### src/rtl/mod_updown_counter.sv
// Parametrised synchronous up/down counter: wrap or saturate, clamped load, terminal-count pulse and sticky overflow.
// Optional step prescaler is built only when CNT_PRESCALE_EN is defined.
module mod_updown_counter #(
    parameter int              WIDTH    = 8,
    parameter logic [WIDTH-1:0] MAX_VAL = {WIDTH{1'b1}},
    parameter bit              SATURATE = 1'b0,
    parameter int              PRESCALE = 4
) (
    input  logic             clk,
    input  logic             reset_n,
    input  logic             en,
    input  logic             up,
    input  logic             clr,
    input  logic             load,
    input  logic [WIDTH-1:0] load_val,
    input  logic             ovf_clr,
    output logic [WIDTH-1:0] count,
    output logic             tc,
    output logic             ovf,
    output logic             at_zero,
    output logic             at_max
);

    if (WIDTH < 1 || WIDTH > 32 || MAX_VAL == '0 || PRESCALE < 2) begin : g_bad_param
        $error("mod_updown_counter: illegal parameter combination");
    end

    logic [WIDTH-1:0] r_count;
    logic             r_tc;
    logic             r_ovf;
    logic [WIDTH-1:0] w_count_nxt;
    logic             w_tc_nxt;
    logic             w_ovf_nxt;
    logic             w_step;
    logic             w_at_zero;
    logic             w_at_max;
    logic             w_term;

    function automatic logic [WIDTH-1:0] clamp_load(input logic [WIDTH-1:0] val);
        if (val > MAX_VAL) begin
            return MAX_VAL;
        end else begin
            return val;
        end
    endfunction

`ifdef CNT_PRESCALE_EN
    localparam int             PS_W    = $clog2(PRESCALE);
    localparam logic [PS_W-1:0] PS_LAST = PS_W'(PRESCALE - 1);

    logic [PS_W-1:0] r_ps;

    assign w_step = en && (r_ps == PS_LAST);

    // Prescaler: advances only while enabled, restarts on clear/load/reset.
    always_ff @(posedge clk) begin
        if (!reset_n) begin
            r_ps <= '0;
        end else if (clr || load) begin
            r_ps <= '0;
        end else if (en) begin
            if (r_ps == PS_LAST) begin
                r_ps <= '0;
            end else begin
                r_ps <= r_ps + 1'b1;
            end
        end else begin
            r_ps <= r_ps;
        end
    end
`else
    assign w_step = en;
`endif

    // Compares stay in WIDTH bits so MAX_VAL = all-ones cannot overflow.
    assign w_at_zero = (r_count == '0);
    assign w_at_max  = (r_count == MAX_VAL);
    assign w_term    = up ? w_at_max : w_at_zero;

    // Next-state selection in priority order clr > load > step > hold.
    always_comb begin
        w_count_nxt = r_count;
        w_tc_nxt    = 1'b0;
        w_ovf_nxt   = r_ovf;
        if (clr) begin
            w_count_nxt = '0;
        end else if (load) begin
            w_count_nxt = clamp_load(load_val);
        end else if (w_step) begin
            if (w_term) begin
                w_tc_nxt = 1'b1;
                if (SATURATE) begin
                    w_count_nxt = r_count;
                end else if (up) begin
                    w_count_nxt = '0;
                end else begin
                    w_count_nxt = MAX_VAL;
                end
            end else if (up) begin
                w_count_nxt = r_count + 1'b1;
            end else begin
                w_count_nxt = r_count - 1'b1;
            end
        end else begin
            w_count_nxt = r_count;
        end
        // A terminal event outranks a simultaneous ovf_clr.
        if (w_tc_nxt) begin
            w_ovf_nxt = 1'b1;
        end else if (ovf_clr) begin
            w_ovf_nxt = 1'b0;
        end else begin
            w_ovf_nxt = r_ovf;
        end
    end

    // State registers with synchronous active-low reset.
    always_ff @(posedge clk) begin
        if (!reset_n) begin
            r_count <= '0;
            r_tc    <= 1'b0;
            r_ovf   <= 1'b0;
        end else begin
            r_count <= w_count_nxt;
            r_tc    <= w_tc_nxt;
            r_ovf   <= w_ovf_nxt;
        end
    end

    assign count   = r_count;
    assign tc      = r_tc;
    assign ovf     = r_ovf;
    assign at_zero = w_at_zero;
    assign at_max  = w_at_max;

endmodule

### config.mk
export PLATFORM = ihp-sg13g2
export DESIGN_NAME = mod_updown_counter
export DESIGN_NICKNAME = d
export VERILOG_FILES = /design/src/rtl/mod_updown_counter.sv
export SDC_FILE = /design/constraint.sdc
export NUM_CORES = 1
export LEC_CHECK = 0
export ABC_AREA = 1
export BUFFER_PORTS_ARGS = -buffer_cell sg13g2_buf_2
export CELL_PAD_IN_SITES_DETAIL_PLACEMENT = 1
export CELL_PAD_IN_SITES_GLOBAL_PLACEMENT = 2
export CORE_UTILIZATION = 33
export CTS_BUF_LIST = sg13g2_buf_16
export DETAILED_ROUTE_END_ITERATION = 6
export PLACE_DENSITY_LB_ADDON = 0.05
export SLEW_MARGIN = 15
export SYNTH_ARGS = -nofsm -noshare
export SYNTH_HDL_FRONTEND = slang
export SYNTH_SLANG_ARGS = --single-unit
### constraint.sdc
create_clock -name clk -period 3.07 [get_ports clk]
set_clock_uncertainty 0.1 [all_clocks]
set_input_delay 0.307 -clock clk [delete_from_list [all_inputs] [get_ports clk]]
set_output_delay 0.307 -clock clk [all_outputs]
set_load 0.05 [all_outputs]
==> metrics.cfg, run 1 <==
[run_status]
status=completed

[grt]
grt_usage=0.0528
overflow=0
grt_max_degree=9
grt_pass1_wl_mm=5.67
first_global_vias=863
grt_antenna_before_repair=0

[routing]
drt_iter0_markers=48
ant_nets=0
avgViaCountPerCell=5.62
wl_mm=3.63
dr.pass1.iters=4
wl_per_cell_um=25.1
drc=0
dr_total_vias=815

[setup_path]
r2r_start=count[1]$_SDFFE_PP0P_
critPathRequiredTime_ns=2.96
cpMaxStageDelayCell=xnor2_1
critPathLaunchType=input port
crit_type=input port to register
r2r-end=count[4]$_SDFFE_PP0P_
crit_path_end_kind=register
cp_max_fo=7
crit_chain=buf_2 -> buf_1 -> xnor2_1 -> nand3_1 -> nand2_2 -> nand2_1 -> o21ai_1 -> xnor2_1 -> nand2_2 -> a21oi_2
r2r_slack_ns=1.77
cp.arrival_ns=1.36
reg2reg_depth=8
slowest_delay_ns=0.18

[power]
p_leak_nw=127
p_per_area_nw_per_um2=245
power_uw=441
ir_worst_vdd_v=0.00325

[logic_synthesis]
yosys.area.top_type=dfrbpq_1
yosys-top-cells-area=dfrbpq_1 (35%), nand2_1 (8.2%), nand3_1 (7.7%)
ys_seq_area_frac=0.345
avgSynthCellArea_sq_um=13.3
synth_area_sq_um=1420
syn-instance-count=107
yosys_warnings=1
ys_ff_latch=10
synth.distinct_cells=23
synth_top_cell_area_share=0.345

[placed_design]
place_ws_ns=1.48
hpwl_mm=2.94
dp_cells=142
io_buffers=26
place_congestion=0.490

[clock_network]
cts_made_buffers=3
cts_setup_buffers=0
ctsResizeCount=0
cts.root.buffer_cell=buf_16
clkSinkCount=10
cts_tree=done
cts_hold_buf=0
clk_pin_slew_worst_paths_ns=0.02
cts_max_path_buffers=2
clk_latency_ns=0.12
htreeDepth=1

[worst_hold_path]
min_path_cells=2
holdPathEnd=ovf$_SDFFE_PN0P_
hp-start=ovf$_SDFFE_PN0P_
min-delay-path-class=register to register

[final_layout]
synthToLayoutAreaGrowth_pct=27.0
post-route-util=0.456
fin_cells=145
diodes=0
register_area_sq_um=490
multiInputGateArea_sq_um=786
fin_nets=162
n_fill_cell=311
drive_above_1_share=0.228

[sta]
rsz0062_at_grt=no
worst_pin_slew_ns=0.415
clock.fmax_ghz=0.680
hold_viol=0
min_period_over_period=0.479
slew_violations=0
setup_viol=0
min_period_ns=1.47
timing.final.ws_setup_ns=1.60
slew_headroom=0.834
drv_fanout=0
fin_setup_tns_ns=0

[floorplan]
num_rows=16
die_width_um=101
well_tap_count=0
io-pin-count=27
die_h_um=101
core-area_sq_um=3950
initial_core_util=0.359
dieArea_sq_um=10100

[flow_run]
maxCapViolations=0

==> sequential cells by signal (all words and copies together), names as in the netlist <==
name,cells
count,8
ovf,1
tc,1
==> critical path: cells and delay by family <==
kind | cells | cell delay (ns)
AOI/OAI and AO/OA | 2 | 0.12
and+or+nand+nor | 4 | 0.38
buffers and inverters | 2 | 0.25
xor gates and xnor gates | 2 | 0.30
==> worst max path at each step <==
stage / depth (start not counted) / from / end
after global routing: 11 / up / count[7]$_SDFFE_PP0P_
after floorplan: 6 / count[3]$_SDFFE_PP0P_ / ovf$_SDFFE_PN0P_
after global placement: 11 / up / count[7]$_SDFFE_PP0P_
final: 10 / up / count[4]$_SDFFE_PP0P_
after CTS: 10 / up / count[4]$_SDFFE_PP0P_
after detailed placement: 10 / up / count[4]$_SDFFE_PP0P_
==> cell families (layout without fill, tap and decap cells) <==
group           Yosys count  count (layout)  synth area share
simple gates             54              54             0.334
compound gates           21              21             0.148
buf+inv                  14              43            0.0959
flops                    10              10             0.345
xor+xnor                  7               7            0.0716
other cells               1              10           0.00512
==> Yosys cell counts (all sizes together) <==
cell	number
inv	11
nor2b	3
o21ai	6
nor3	1
a22oi	8
nor2	9
nand2	18
dfrbpq	10
a21oi	7
xnor2	5
nand3	12
nand3b	2
buf	3
nand4	1
xor2	2
and4	1
nor4	2
nand2b	5
tiehi	1
==> through the flow <==
step / instance area [sq um] / hold WS, ns
3_3_place_gp: 1670 / 0.190
2_1_floorplan: 1480 / 0.320
4_1_cts: 1800 / 0.211
6_report: 1800 / 0.206
5_1_grt: 1800 / 0.222
3_5_place_dp: 1670 / 0.204
==> placed cells by master (no fill, tap or decap), drive strengths merged, types with 3 or more instances in the layout <==
cell type	instances
buf	32
nand2	18
nand3	12
inv	11
dfrbpq	10
tiehi	10
nor2	9
a22oi	8
a21oi	7
o21ai	6
xnor2	5
nand2b	5
nor2b	3
==> metal layers <==
metal / wire length (um) / track usage / vias up / share of wire
Metal1: - / - / 437 / -
Metal2: 1980 / 0.137 / 374 / 0.55
Metal3: 1640 / 0.0814 / 4 / 0.45
Metal4: 16 / 0 / 0 / 0.0044
Metal5: 0 / 0 / - / 0
==> cell type report <==
type	count	share of cell area
timing repair buffer	29	0.143
inverter	11	0.0332
sequential	10	0.272
clock buffer	3	0.0755
tie	10	0.0403
multi-input combinational	82	0.436
==> report_power, final <==
group | internal (mW) | switching (mW)
Clock | 0.142 | 0.0443
Combinational | 0.0242 | 0.0425
Sequential | 0.183 | 0.00505
(Power assumes the default switching activity.)
==> inputs of run 2 (changes only) <==
- ABC_AREA: 1 -> 0
- CORE_UTILIZATION: 33 -> 28
- clock period: 3.07 -> 1.2 ns (I/O delays scaled with it)
==> metrics.cfg, run 2 <==
[grt]
grt_max_degree=9
grt_antenna_before_repair=0
overflow=0
first_global_vias=803
grt_usage=0.0450
grt_pass1_wl_mm=5.18

[routing]
ant_nets=0
dr_total_vias=718
avgViaCountPerCell=5.52
dr.pass1.iters=4
wl_mm=3.21
wl_per_cell_um=24.7
drt_iter0_markers=17
drc=0

[clock_network]
cts.root.buffer_cell=buf_16
clk_latency_ns=0.12
clk_pin_slew_worst_paths_ns=0.02
htreeDepth=1
ctsResizeCount=0
clkSinkCount=10
cts_max_path_buffers=2
cts_tree=done
cts_hold_buf=0
cts_setup_buffers=0
cts_made_buffers=3

[power]
p_per_area_nw_per_um2=630
ir_worst_vdd_v=0.00491
p_leak_nw=158

[worst_hold_path]
min-delay-path-class=input port to register
min_path_cells=3

[final_layout]
n_fill_cell=322
diodes=0
fin_nets=146
post-route-util=0.406
largest_reg_flops=8
drive_above_1_share=0.292
layout_common_cells=buf_2 (27), nand3_1 (10), tiehi (10), dfrbpq_1 (7), buf_1 (7)
layout_commonest_cell=buf_2
synthToLayoutAreaGrowth_pct=34.8

[logic_synthesis]
synth_top_cell_area_share=0.374
ys_ff_latch=10
yosys_warnings=1
yosys-top-cells-count=dfrbpq_1 (10), nand3_1 (10), a21oi_1 (6), o21ai_1 (6), nor2_1 (5)
synth_area_sq_um=1310
yosys.area.top_type=dfrbpq_1
yosys-top-cells-area=dfrbpq_1 (37%), nand3_1 (6.9%), or4_1 (4.4%)
syn-instance-count=87
synth-main-ff-cell=dfrbpq_1
synth.distinct_cells=27
ys_seq_area_frac=0.374
avgSynthCellArea_sq_um=15.1

[sta]
slew_headroom=0.892
clock.fmax_ghz=0.891
holdWs_ns=0.0841
min_period_over_period=0.936
worst_pin_slew_ns=0.271
hold_viol=0
slew_violations=0
setup_viol=0
drv_fanout=0
min_period_ns=1.12
rsz0062_at_grt=no
fin_setup_tns_ns=0

[floorplan]
dieArea_sq_um=10700
core-area_sq_um=4350
io-pin-count=27
num_rows=17
die_h_um=103
initial_core_util=0.301
die_width_um=103
well_tap_count=0

[setup_path]
cp_max_fo=8
cp.arrival_ns=1.02
crit_path_end_kind=register
reg2reg_depth=4
critPathLaunchType=register
critPathRequiredTime_ns=1.10
crit_type=register to register

[placed_design]
hpwl_mm=2.64
io_buffers=26
place_congestion=0.507

[flow_run]
maxCapViolations=0

[run_status]
status=completed

## run 2: path summary, 6_finish.rpt
check                         from               endpoint  slack, ns
max          count[1]$_SDFFE_PP0P_  count[5]$_SDFFE_PP0P_       0.08
min                        reset_n       ovf$_SDFFE_PN0P_       0.08
max reg2reg  count[1]$_SDFFE_PP0P_  count[5]$_SDFFE_PP0P_       0.08
min reg2reg       ovf$_SDFFE_PN0P_       ovf$_SDFFE_PN0P_       0.20
## run 2: worst max-delay path: stages (launching register included)
cell and delay, ns:
dfrbpq_2 0.22, nor4_2 0.28, a22oi_1 0.14, o21ai_1 0.11
and4_1 0.16
## run 2: logic make-up after synthesis
group	Yosys count	share of synthesized area
multiplexers	2	0.0277
flip-flops	10	0.374
other	1	0.00554
AO/OA/AOI/OAI	16	0.116
XOR/XNOR	5	0.0554
buffers and inverters	9	0.0693
AND/OR/NAND/NOR	44	0.352
## run 2: cell type report
cell class | instances | area [sq um] | area share
multi-input combinational | 67 | 724 | 0.410
sequential | 10 | 495 | 0.281
timing repair buffer | 35 | 310 | 0.176
clock buffer | 3 | 136 | 0.0771
tie | 10 | 72.6 | 0.0411
inverter | 4 | 21.8 | 0.0123
clock inverter | 1 | 5.44 | 0.00308
## run 2: through the flow
stage / std cells / total power, mW / cell area, sq um / setup WS, ns
4_1_cts: 130 / 1.13 / 1760 / 0.0598
2_1_floorplan: 96 / 0.586 / 1380 / 0.0209
6_report: 130 / 1.11 / 1770 / 0.0771
3_3_place_gp: 126 / 0.636 / 1620 / 0.101
5_1_grt: 130 / 1.16 / 1770 / 0.0183
3_5_place_dp: 126 / 0.637 / 1620 / 0.0841
## run 2: routing by layer
| layer | vias to the layer above | track usage | routed length, um |
|---|---|---|---|
| Metal5 | - | 0 | 0 |
| Metal4 | 0 | 0.00137 | 50 |
| Metal3 | 9 | 0.0744 | 1560 |
| Metal2 | 305 | 0.109 | 1600 |
| Metal1 | 404 | - | - |
## run 2: power breakdown
part           total (mW)  internal, mW  switching (mW)
logic               0.151        0.0583          0.0926
registers           0.483         0.471          0.0115
clock network       0.479         0.366           0.113
